[src/rtl/console_uart_tx.sv]
// Console store port -> byte FIFO -> 8N1 serializer; push at edge N starts START at edge N+1.
// Never stalls the core: stores to a full FIFO are dropped and counted (saturating) in drop_count.
module console_uart_tx #(
  parameter logic [31:0] CONSOLE_ADDR = 32'h0000_FFFC,
  parameter logic [31:0] STATUS_ADDR  = 32'h0000_FFF8,
  parameter int          CLKS_PER_BIT = 16,
  parameter int          FIFO_DEPTH   = 8
) (
  input  logic        clk,
  input  logic        reset,
  input  logic        memwrite,
  input  logic [31:0] dataadr,
  input  logic [31:0] writedata,
  output logic [31:0] status_rdata,
  output logic        tx,
  output logic        tx_busy,
  output logic        fifo_full,
  output logic        fifo_empty,
  output logic [7:0]  drop_count
);

  localparam int AW = $clog2(FIFO_DEPTH);
  localparam int BW = (CLKS_PER_BIT > 2) ? $clog2(CLKS_PER_BIT) : 1;
  localparam logic [AW:0]   DEPTH_P   = (AW+1)'(FIFO_DEPTH);
  localparam logic [BW-1:0] BAUD_LAST = BW'(CLKS_PER_BIT - 1);

  typedef enum logic [1:0] {IDLE, START, DATA, STOP} state_t;

  state_t        state, state_n;
  logic [BW-1:0] baud_cnt, baud_cnt_n;
  logic [2:0]    bit_cnt, bit_cnt_n;
  logic [7:0]    shreg, shreg_n;
  logic          tx_n;

  logic [7:0]    mem [FIFO_DEPTH];
  logic [AW:0]   wr_ptr, rd_ptr, occ;
  logic [3:0]    occ4;
  logic          push_req, clr_req, push, pop, drop, baud_done;
  logic          unused_wdata;

  assign unused_wdata = ^writedata[31:8];

  assign occ        = wr_ptr - rd_ptr;
  assign occ4       = 4'(occ);
  assign fifo_full  = (occ == DEPTH_P);
  assign fifo_empty = (occ == '0);
  assign tx_busy    = (state != IDLE);
  assign baud_done  = (baud_cnt == BAUD_LAST);

  assign push_req = memwrite && (dataadr == CONSOLE_ADDR);
  assign clr_req  = memwrite && (dataadr == STATUS_ADDR);
  // A pop in the same cycle frees the slot, so a full FIFO still accepts.
  assign push     = push_req && (!fifo_full || pop);
  assign drop     = push_req && !push;

  assign status_rdata = (dataadr == STATUS_ADDR) ?
                        {12'd0, occ4, drop_count, 5'd0, tx_busy, fifo_empty, fifo_full} : 32'd0;

  always_comb begin
    state_n    = state;
    baud_cnt_n = baud_cnt;
    bit_cnt_n  = bit_cnt;
    shreg_n    = shreg;
    pop        = 1'b0;
    case (state)
      IDLE: begin
        if (!fifo_empty) begin
          pop        = 1'b1;
          shreg_n    = mem[rd_ptr[AW-1:0]];
          baud_cnt_n = '0;
          state_n    = START;
        end
      end
      START: begin
        if (baud_done) begin
          baud_cnt_n = '0;
          bit_cnt_n  = '0;
          state_n    = DATA;
        end else begin
          baud_cnt_n = baud_cnt + 1'b1;
        end
      end
      DATA: begin
        if (baud_done) begin
          baud_cnt_n = '0;
          if (bit_cnt == 3'd7) begin
            state_n = STOP;
          end else begin
            bit_cnt_n = bit_cnt + 1'b1;
            shreg_n   = {1'b0, shreg[7:1]};
          end
        end else begin
          baud_cnt_n = baud_cnt + 1'b1;
        end
      end
      STOP: begin
        if (baud_done) begin
          baud_cnt_n = '0;
          // Chain straight into the next frame so back-to-back bytes have no idle gap.
          if (!fifo_empty) begin
            pop     = 1'b1;
            shreg_n = mem[rd_ptr[AW-1:0]];
            state_n = START;
          end else begin
            state_n = IDLE;
          end
        end else begin
          baud_cnt_n = baud_cnt + 1'b1;
        end
      end
      default: state_n = IDLE;
    endcase

    case (state_n)
      START:   tx_n = 1'b0;
      DATA:    tx_n = shreg_n[0];
      default: tx_n = 1'b1;
    endcase
  end

  always_ff @(posedge clk) begin
    if (reset) begin
      state      <= IDLE;
      baud_cnt   <= '0;
      bit_cnt    <= '0;
      shreg      <= '0;
      tx         <= 1'b1;
      wr_ptr     <= '0;
      rd_ptr     <= '0;
      drop_count <= '0;
    end else begin
      state    <= state_n;
      baud_cnt <= baud_cnt_n;
      bit_cnt  <= bit_cnt_n;
      shreg    <= shreg_n;
      tx       <= tx_n;
      if (push) wr_ptr <= wr_ptr + 1'b1;
      if (pop)  rd_ptr <= rd_ptr + 1'b1;
      if (clr_req)
        drop_count <= '0;
      else if (drop && drop_count != 8'hFF)
        drop_count <= drop_count + 1'b1;
    end
  end

  // Storage needs no reset: pointers define which entries are valid.
  always_ff @(posedge clk) begin
    if (push) mem[wr_ptr[AW-1:0]] <= writedata[7:0];
  end

endmodule
[config.mk]
export PLATFORM = asap7
export DESIGN_NAME = console_uart_tx
export DESIGN_NICKNAME = d
export VERILOG_FILES = /design/src/rtl/console_uart_tx.sv
export SDC_FILE = /design/constraint.sdc
export NUM_CORES = 1
export LEC_CHECK = 0
export BUFFER_PORTS_ARGS = -buffer_cell BUFx4_ASAP7_75t_R
export CAP_MARGIN = 10
export CORE_UTILIZATION = 40
export CORNER = TC
export DETAILED_ROUTE_END_ITERATION = 12
export SLEW_MARGIN = 20
export SYNTH_ARGS = -nofsm -noshare
export SYNTH_HDL_FRONTEND = slang
export SYNTH_SLANG_ARGS = --single-unit
[constraint.sdc]
# times in ps, capacitances in fF
create_clock -name clk -period 800 [get_ports clk]
set_input_delay 40 -clock clk [delete_from_list [all_inputs] [get_ports clk]]
set_output_delay 40 -clock clk [all_outputs]
set_load 2 [all_outputs]
==> results of run 1 <==
cell type report:
type | instances | share of cell area
multi-input cells | 436 | 0.496
flip-flops and latches | 101 | 0.315
clock inverters | 4 | 0.00576
tie cells | 17 | 0.00794
repair buffers | 74 | 0.0834
inverters | 96 | 0.0450
clock buffers | 12 | 0.0145
well taps | 106 | 0.0330
metal layers:
metal,global-route usage,share of wire
M2,0.190,0.39
M3,0.169,0.48
M4,0.0245,0.085
M5,0.0237,0.036
M6,0,0
M7,0,0
power groups by stage:
stage,combinational (mW),clock (mW),sequential [mW]
after global placement,0.180,0,0.194
after global routing,0.202,0.0899,0.181
after floorplan,0.172,0,0.178
after CTS,0.182,0.0858,0.187
final,0.193,0.0846,0.180
after detailed placement,0.181,0,0.194
layout by cell type, fill, tap and decap left out, types with 17 or more instances in the layout:
master / Yosys / final
NOR2x1: 24 / 24
OA211x2: 41 / 41
AOI21x1: 23 / 23
NAND2x1: 48 / 48
TIELOx1: 1 / 17
OR3x1: 40 / 40
INVx1: 95 / 95
OR4x1: 26 / 26
DFFHQNx1: 101 / 100
OA21x2: 60 / 60
OR5x1: 37 / 37
BUFx4: 0 / 78
AND3x1: 19 / 19
AND4x1: 29 / 29
per-stage QoR:
step	cells	total power, mW	setup WS, ps	area [µm²]	util
2_1_floorplan	714	0.350	368	85.8	-
5_1_grt	846	0.472	257	93.7	0.451
4_1_cts	844	0.455	276	93.2	0.448
3_3_place_gp	827	0.374	278	91.2	0.439
3_5_place_dp	827	0.375	276	91.2	0.439
6_report	846	0.458	274	93.7	0.451
cells by family after synthesis:
family	share of synthesized area
adders and majority gates	0.00240
other	0.000514
DFF	0.346
xor gates and xnor gates	0.0151
AOI/OAI and AO/OA	0.238
buffers and inverters	0.108
and+or+nand+nor	0.291
worst min-delay path by stage:
| stage | endpoint | cells past startpoint | slack, ps |
|---|---|---|---|
| detailed placement | mem[5][2] | 1 | 54 |
| CTS | baud_cnt[1] | 3 | 10 |
| floorplan | mem[5][1] | 1 | 52 |
| global route | baud_cnt[1] | 3 | 8 |
| global placement | mem[5][4] | 1 | 53 |
| finish | baud_cnt[1] | 3 | 13 |
flip-flops by register name, summed over array words and instances (netlist names), named ones only:
name and flops:
drop_count 8, tx 1, mem 64, rd_ptr 4
baud_cnt 4, bit_cnt 3, state 2, shreg 8
wr_ptr 4
worst register-to-register path: cells and delay by family (launching register included):
kind                     cells  stage delay, ps
adder cells (fa/ha/maj)      1              23
AND/OR/NAND/NOR              4             283
AO/OA/AOI/OAI                1              37
flip-flops                   1              74
buffers and inverters        1              26
XOR/XNOR                     2              73
==> results.md, run 1 <==
- WP buf/inv: 1
- FF-to-FF setup slack: 274 ps
- CP max FO: 31
- Top cell by count, worst path: XNOR2x2
- Detailed-route via count: 6,563
- Start of the worst register-to-register path: rd_ptr[0]
- Setup bufs post-CTS: 0
- M4 WL post-DR: 165 µm
- Die outline width: 16.6 µm
- Setup violations, final: 0
- I/O pins: 111
- Worst Max-Slew Pin Slew: 229 ps
- Worst hold path type: input pin to flop
- Fin. Hold Viols: 0
- Critical path class: flop to flop
- Post-CTS Hold Buffers: 1
- Clock period minus worst slack: 526 ps
- TritonCTS clock tree: done
- Vias in the first global route: 5,962
- CTS Buf Count: 9
- Routed Antenna Nets: 0
- Post-CTS resize count: 0
- Asr flop ratio synth: 0
- Crit path max-delay family: simple AND/OR/NAND/NOR gates
- Antenna diodes: 0
- Syn Inst Count: 698
- Crit-path slowest cell: OR4x1
- CTS Sinks: 101
- Proportion of layout cells with a drive suffix above 1: 0.314
- Die area: 275 µm²
- Worst Skew: 5.63 ps
- H-tree depth: 3
- Routability cong.: 0.570
- DRT iter0 DRCs: 172
- Gr usage total: 0.0837
- Core area: 208 µm²
- Slew Viols, Final: 0
- Seq pwr share: 0.393
- Worst Min Path Start: reset
- Comb pwr share: 0.422
- M2 Routed Length: 763 µm
- Remaining Overflow, GRT: 0
- Internal power: 292 µW
- Synth top cells by count: DFFHQNx1, INVx1, OA21x2
- Dominant cell type by area after synthesis: DFFHQNx1
- Max_slew headroom: 0.284
- Worst path cell trace: INVx1 > AND2x2 > FAx1 > XNOR2x2 > XNOR2x2 > NAND3x1 > OR4x1 > AND5x1 > OA21x2
- R2r endpoint: mem[5][0]
- Clock network latency to the later pin of the worst-skew pair: 68 ps
- Via/cell ratio: 7.76
- End of the critical path: mem[5][0]
- Fillers: 1,061
- Critical Path Start Type: flop
- Drc violations: 0
- Synth unique cells: 39
- Clock power share: 0.185
- Arrival @ worst endpoint: 581 ps
- Synth Register Bits: 101
- Share of the synthesized area in the top cell type: 0.346
- Chip Height: 16.6 µm
- CTS root buffer: BUFx4
- Top-count cell post-synth: DFFHQNx1
- Setup TNS: 0 ps
- First-pass GRT wire length: 3.03 mm
- Synthesized area: 85.1 µm²
- CP Depth: 9
- Area added between synthesis and finish: 10.0%
- Wire per inst: 2.29 µm
- Crit end category: flop
- Post-synthesis area per instance: 0.122 µm²
- Largest stage delay on the critical path: 117 ps
- Switching share of power: 0.361
- Largest net degree at the start of global routing: 63
- Required @ worst endpoint: 855 ps
- WL M3: 940 µm
- Nets: 803
- Switching power: 165 µW
- Post-DP HPWL: 1.40 mm
- Register area share after synthesis: 0.346
- RSZ-0062 raised after global routing: false
- CP startpoint: rd_ptr[0]
- Clk buf depth: 2
- Drt first pass iters: 4
- Lkg Pwr: 87.0 nW
- Initial Util: 0.410
- Most common flop cell mapped by yosys: DFFHQNx1
- Status: finished clean
- Max Fclk: 1.90 GHz
- Ys Warns: 1
- Top cells by area, synth: DFFHQNx1, OA21x2, OA211x2
- Register area: 29.5 µm²
- Max cap viols: 0
- VDD IR max: 1.41 mV
- Standard-cell rows: 53
- Worst r2r path cells: 9
- Port Buffer Count: 69
- Area used by multi-input combinational logic: 46.5 µm²
- Final period util: 0.657
- Worst-path clk slew: 30 ps
- Detailed Route WL: 1.94 mm
- Power density over the cells: 4880 nW/µm²
- WHS: 13.0 ps
No activity file was read; power rests on OpenSTA's default activity.
==> inputs of run 2 (changes only) <==
Settings changed: ABC_AREA set to 1.
Clock period 800 ps to 440 ps, I/O delays scaled along.
==> results.md, run 2 <==
- Synth Register Bits: 101 (unchanged)
- Seq pwr share: 0.354 (-0.039)
- Crit end category: flop
- Most common flop cell mapped by yosys: DFFHQNx1
- Drt first pass iters: 3 (-1)
- Status: finished clean
- Post-CTS Hold Buffers: 9 (+8)
- Worst-path clk slew: 32 ps (+2 ps)
- Synth unique cells: 35 (-10%)
- Post-DP HPWL: 1.44 mm (+2.8%)
- I/O pins: 111 (unchanged)
- Worst Skew: 5.41 ps (-0.217 ps)
- Synthesized area: 91.5 µm² (+7.4%)
- Core area: 224 µm² (+7.6%)
- Standard-cell rows: 55 (+3.8%)
- Comb pwr share: 0.425 (+0.003)
- Syn Inst Count: 767 (+9.9%)
- Leading cell types in the layout, fill and taps excluded: AO21x1, DFFHQNx1, INVx1
- Post-synthesis area per instance: 0.119 µm² (-2.2%)
- Final period util: 0.953 (+0.296)
- Crit path max-delay family: simple AND/OR/NAND/NOR gates
- Post-CTS resize count: 0 (unchanged)
- Nets: 898 (+12%)
- CTS root buffer: BUFx4
- Wire per inst: 1.95 µm (-15%)
- Required @ worst endpoint: 493 ps (-363 ps)
- Antenna diodes: 0 (unchanged)
- Clock network latency to the later pin of the worst-skew pair: 67 ps (about the same)
- Die area: 293 µm² (+6.5%)
- Via/cell ratio: 6.85 (-12%)
- Crit-path slowest cell: DFFHQNx1
- Power density over the cells: 8720 nW/µm² (+79%)
- Register area share after synthesis: 0.322 (-0.0239)
- Area added between synthesis and finish: 11.6%
- Critical path class: flop to flop
- Slew Viols, Final: 0 (unchanged)
- Routability cong.: 0.578 (+1.4%)
- CTS Buf Count: 9 (unchanged)
- Gr usage total: 0.0765 (-0.00725)
- Max Fclk: 2.39 GHz (+25%)
- Max cap viols: 0 (unchanged)
- Switching share of power: 0.373 (+0.0118)
- CTS Sinks: 101 (unchanged)
- Die outline width: 17.1 µm (+3.2%)
- Max_slew headroom: 0.440 (+0.156)
- Synth top cells by count: AO21x1, DFFHQNx1, INVx1
- Remaining Overflow, GRT: 0 (unchanged)
- Post-layout util: 0.456 (+0.00558)
- WP buf/inv: 2 (+1)
- Fillers: 1,167 (+10%)
- TritonCTS clock tree: done
- Detailed-route via count: 6,474 (-1.4%)
- Max reg flops: 64 (unchanged)
- Lkg Pwr: 95.6 nW (+9.9%)
- Worst Max-Slew Pin Slew: 179 ps (-50.0 ps)
- Hold path cells: 4 (+1)
- Vias in the first global route: 6,122 (+2.7%)
- Asr flop ratio synth: 0 (unchanged)
- CP Depth: 11 (+2)
- Clk buf depth: 2 (unchanged)
- DRT iter0 DRCs: 120 (-30%)
- Routed Antenna Nets: 0 (unchanged)
- Largest stage delay on the critical path: 78 ps (-39 ps)
- RSZ-0062 raised after global routing: false
- First-pass GRT wire length: 2.96 mm (-2.4%)
- Setup TNS: 0 ps (unchanged)
- Arrival @ worst endpoint: 472 ps (-109 ps)
- Worst path cell trace: NOR2x1 > FAx1 > NOR2x1 > OAI21x1 > INVx2 > OAI21x1 > NOR2x2 > BUFx6f > NAND2x1 > NAND2x1 > AOI21x1
- Detailed Route WL: 1.84 mm (-5.1%)
- Proportion of layout cells with a drive suffix above 1: 0.237 (-0.0764)
- Largest net degree at the start of global routing: 35 (-44%)
- CP max FO: 34 (+9.7%)
- Area used by multi-input combinational logic: 53.1 µm² (+14%)
- Clock period minus worst slack: 419 ps (-106 ps)
- Chip Height: 17.1 µm (+3.2%)
- Clock power share: 0.221 (+0.036)
- Setup violations, final: 0 (unchanged)
- Internal power: 558 µW (+91%)
- Fin. Hold Viols: 0 (unchanged)
- Ys Warns: 1 (unchanged)
- H-tree depth: 3 (unchanged)
- Setup bufs post-CTS: 0 (unchanged)
- Register area: 29.5 µm² (about the same)
- Dominant cell type by area after synthesis: DFFHQNx1
- Drc violations: 0 (unchanged)
- Port Buffer Count: 69 (unchanged)
- Top cells by area, synth: DFFHQNx1, AO21x1, NAND2x1
- FF-to-FF setup slack: 21 ps (-254 ps)
- Initial Util: 0.409 (-0.000759)
- Share of the synthesized area in the top cell type: 0.322 (-0.0239)
- Critical Path Start Type: flop
- VDD IR max: 2.65 mV (+88%)
- Switching power: 332 µW (+100%)
- Worst hold path type: input pin to flop
- Worst r2r path cells: 11 (+2)
==> run 2: area by class of cell <==
| cell class | count | area share |
|---|---|---|
| multi-input cells | 515 | 0.520 |
| flip-flops and latches | 101 | 0.288 |
| repair buffers | 91 | 0.0868 |
| inverters | 95 | 0.0423 |
| well taps | 110 | 0.0314 |
| clock buffers | 14 | 0.0219 |
| tie cells | 17 | 0.00728 |
| clock inverters | 2 | 0.00171 |
==> run 2: final timing paths <==
check / start / end
setup / recovery: rd_ptr[0] / drop_count[1]
setup reg to reg: rd_ptr[0] / drop_count[1]
hold reg to reg: bit_cnt[2] / bit_cnt[2]
hold / removal: writedata[2] / mem[5][2]
==> run 2: worst min-delay path: cells and delay by family <==
family / cells / cell delay, ps
buf+inv: 2 / 42
simple gates: 2 / 25
==> run 2: logic make-up (layout without fill, tap and decap cells) <==
kind of cell | count (synthesis) | after routing | synth area share
and+or+nand+nor | 287 | 287 | 0.315
AOI/OAI and AO/OA | 214 | 214 | 0.240
buffers and inverters | 150 | 202 | 0.0971
DFF | 101 | 101 | 0.322
xor gates and xnor gates | 13 | 13 | 0.0230
adders and majority gates | 1 | 1 | 0.00223
other | 1 | 17 | 0.000478
==> run 2: routing by layer <==
metal | GRT usage | wire length (µm) | vias to the layer above | share of wire
M1 | - | - | 2606 | -
M2 | 0.184 | 785 | 3510 | 0.43
M3 | 0.149 | 885 | 279 | 0.48
M4 | 0.0138 | 93 | 79 | 0.051
M5 | 0.0266 | 76 | 0 | 0.041
M6 | 0 | 0 | 0 | 0
M7 | 0 | 0 | - | 0
==> run 2: metrics by stage <==
stage | instance area [µm²] | hold WS [ps] | worst slack, ps | total power [mW] | instances
global route | 102 | 0.0243 | 2.35 | 0.921 | 945
global placement | 98.9 | 52.9 | 34.8 | 0.703 | 918
finish | 102 | 2.02 | 20.8 | 0.891 | 945
floorplan | 92.2 | 32.3 | 52.4 | 0.652 | 783
detailed placement | 98.9 | 54.1 | 28.3 | 0.705 | 918
CTS | 102 | 0.0692 | 20.6 | 0.895 | 943
==> run 2: power by group through the flow <==
stage	sequential, mW	combinational (mW)	clock (mW)
floorplan	0.326	0.327	0
global placement	0.328	0.376	0
detailed placement	0.328	0.378	0
CTS	0.315	0.380	0.199
global route	0.317	0.397	0.207
finish	0.315	0.379	0.197
==> inputs of run 3 (changes only) <==
Settings changed: CORE_UTILIZATION 40 to 50, PLACE_DENSITY set to 0.73.
Clock period 440 ps to 431 ps, I/O delays scaled along.
==> results.md, run 3 (same netlist as run 2, synthesis figures left out) <==
- Max cap viols: 0 (unchanged)
- Final Non-Filler Cells: 933 (-1.3%)
- First-pass GRT wire length: 3.00 mm (+1.4%)
- Required @ worst endpoint: 484 ps (-9 ps)
- Register area: 29.5 µm² (unchanged)
- Max reg flops: 64 (unchanged)
- Arrival @ worst endpoint: 465 ps (-7 ps)
- Via/cell ratio: 6.95 (+1.5%)
- TritonCTS clock tree: done
- Antenna diodes: 0 (unchanged)
- Nets: 899 (+0.11%)
- Setup TNS: 0 ps (unchanged)
- Drc violations: 0 (unchanged)
- Die outline width: 15.5 µm (-9.3%)
- Worst path cell trace: NOR2x1 > FAx1 > NOR2x1 > OAI21x1 > INVx2 > OAI21x1 > NOR2x2 > NOR2x2 > NAND2x2 > OAI21x1
- WL M3: 906 µm (+2.4%)
- H-tree depth: 3 (unchanged)
- Clk buf depth: 2 (unchanged)
- Detailed-route via count: 6,488 (+0.22%)
- Final setup margin: 19.5 ps (-1.29 ps)
- Largest net degree at the start of global routing: 34 (-2.9%)
- Area added between synthesis and finish: 11.4%
- Initial Util: 0.514 (+0.105)
- Standard-cell rows: 49 (-11%)
- Critical path class: flop to flop
- Crit end category: flop
- Status: finished clean
- Worst Max-Slew Pin Slew: 192 ps (+13.1 ps)
- Internal power: 566 µW (+1.4%)
- Core area: 178 µm² (-20%)
- Setup violations, final: 0 (unchanged)
- Drt first pass iters: 3 (unchanged)
- Proportion of layout cells with a drive suffix above 1: 0.237 (unchanged)
- Slew Viols, Final: 0 (unchanged)
- Routability cong.: 0.582 (+0.66%)
- Max_slew headroom: 0.399 (-0.0410)
- Seq pwr share: 0.354 (about the same)
- Worst hold path type: input pin to flop
- M2 Routed Length: 702 µm (-11%)
- Setup bufs post-CTS: 0 (unchanged)
- Comb pwr share: 0.428 (+0.003)
- Dpl cells: 908 (-1.1%)
- Crit-path slowest cell: DFFHQNx1
- DR top layer: M5
- Top cell by count, worst path: OAI21x1
- RSZ-0062 raised after global routing: false
- Chip Height: 15.5 µm (-9.3%)
- Gr usage total: 0.0949 (+0.0184)
- Wire per inst: 1.97 µm (+1.3%)
- Post-DP HPWL: 1.39 mm (-3.0%)
- Port Buffer Count: 69 (unchanged)
- CTS Buf Count: 9 (unchanged)
- Clock period minus worst slack: 411 ps (-7.71 ps)
- Power density over the cells: 8920 nW/µm² (+2.3%)
- Worst Skew: 5.84 ps (+0.429 ps)
- Worst-path clk slew: 31 ps (about the same)
- Final period util: 0.955 (+0.00201)
- Clock power share: 0.218 (-0.003)
- Fin. Hold Viols: 0 (unchanged)
- Vias in the first global route: 6,356 (+3.8%)
- Pre-CTS setup slack: 26.2 ps (-2.07 ps)
- VDD IR max: 3.52 mV (+33%)
- Remaining Overflow, GRT: 0 (unchanged)
- I/O pins: 111 (unchanged)
- Area used by multi-input combinational logic: 53.1 µm² (unchanged)
- Switching share of power: 0.377 (+0.00372)
- Switching power: 342 µW (+3.1%)
- CTS Sinks: 101 (unchanged)
- Die area: 241 µm² (-18%)
- CTS root buffer: BUFx4
- Routed Antenna Nets: 0 (unchanged)
- Largest stage delay on the critical path: 77 ps (about the same)
- Max Fclk: 2.43 GHz (+1.9%)
- Post-layout util: 0.573 (+0.116)
- Clock network latency to the later pin of the worst-skew pair: 68 ps (about the same)
- DRT iter0 DRCs: 115 (-4.2%)
- CP max FO: 28 (-18%)
- Leading cell types in the layout, fill and taps excluded: AO21x1, DFFHQNx1, INVx1
- Fillers: 943 (-19%)
- Lkg Pwr: 95.6 nW (about the same)
- M4 WL post-DR: 149 µm (+60%)
- Overall power: 909 µW (+2.0%)
- Critical Path Start Type: flop
- Detailed Route WL: 1.84 mm (unchanged)
## run 3: cell types whose count changed in the layout (fill, tap and decap cells not counted)
cell          delta
BUFx2            -1
BUFx3            +3
BUFx4f           -1
BUFx6f           -1
CKINVDCx5p33     +1
INVx5            -1
## run 3: layer usage
| metal | vias to the layer above | track usage |
|---|---|---|
| M4 | 77 | 0.0208 |
| M7 | - | 0 |
| M5 | 0 | 0.0326 |
| M2 | 3484 | 0.216 |
| M1 | 2606 | - |
| M6 | 0 | 0 |
| M3 | 321 | 0.192 |
## run 3: metrics by stage
step                hold slack (ps)  cell area, µm²
detailed placement             54.0            98.6
global placement               52.8            98.6
CTS                            2.07             102
finish                         2.44             102
global route                  0.444             102
floorplan                      31.9            92.2
## run 3: path summary, 6_finish.rpt
path	startpoint	to	slack [ps]	cells past startpoint
worst max-delay path	rd_ptr[0]	mem[6][1]	20	10
worst min-delay path	reset	wr_ptr[3]	2	3
worst max register to register	rd_ptr[0]	mem[6][1]	20	10
worst min register to register	bit_cnt[2]	bit_cnt[2]	53	1
## run 3: power groups by stage
| stage | Combinational, mW | Sequential, mW | Clock [mW] |
|---|---|---|---|
| final | 0.389 | 0.322 | 0.198 |
| after global placement | 0.381 | 0.334 | 0 |
| after floorplan | 0.334 | 0.332 | 0 |
| after global routing | 0.406 | 0.323 | 0.207 |
| after detailed placement | 0.386 | 0.335 | 0 |
| after CTS | 0.389 | 0.322 | 0.199 |
## run 3: worst max-delay path: cells and delay by family, from the launching register on
kind / cells / cell delay (ps)
DFF: 1 / 77
buffers and inverters: 1 / 17
AOI/OAI and AO/OA: 3 / 74
and+or+nand+nor: 5 / 185
adders and majority gates: 1 / 35
## run 3: layout make-up
class                      count  share of cell area
tap                           98              0.0280
tie                           17             0.00730
inverter                      95              0.0424
multi-input combinational    515               0.521
clock inverter                 2             0.00386
clock buffer                  13              0.0207
sequential                   101               0.289
timing repair buffer          92              0.0874
## run 3: timing repair
item,in CTS,in global routing
hold buffers,9,1
hold endpoints to repair,36,1
resized for setup,0,0
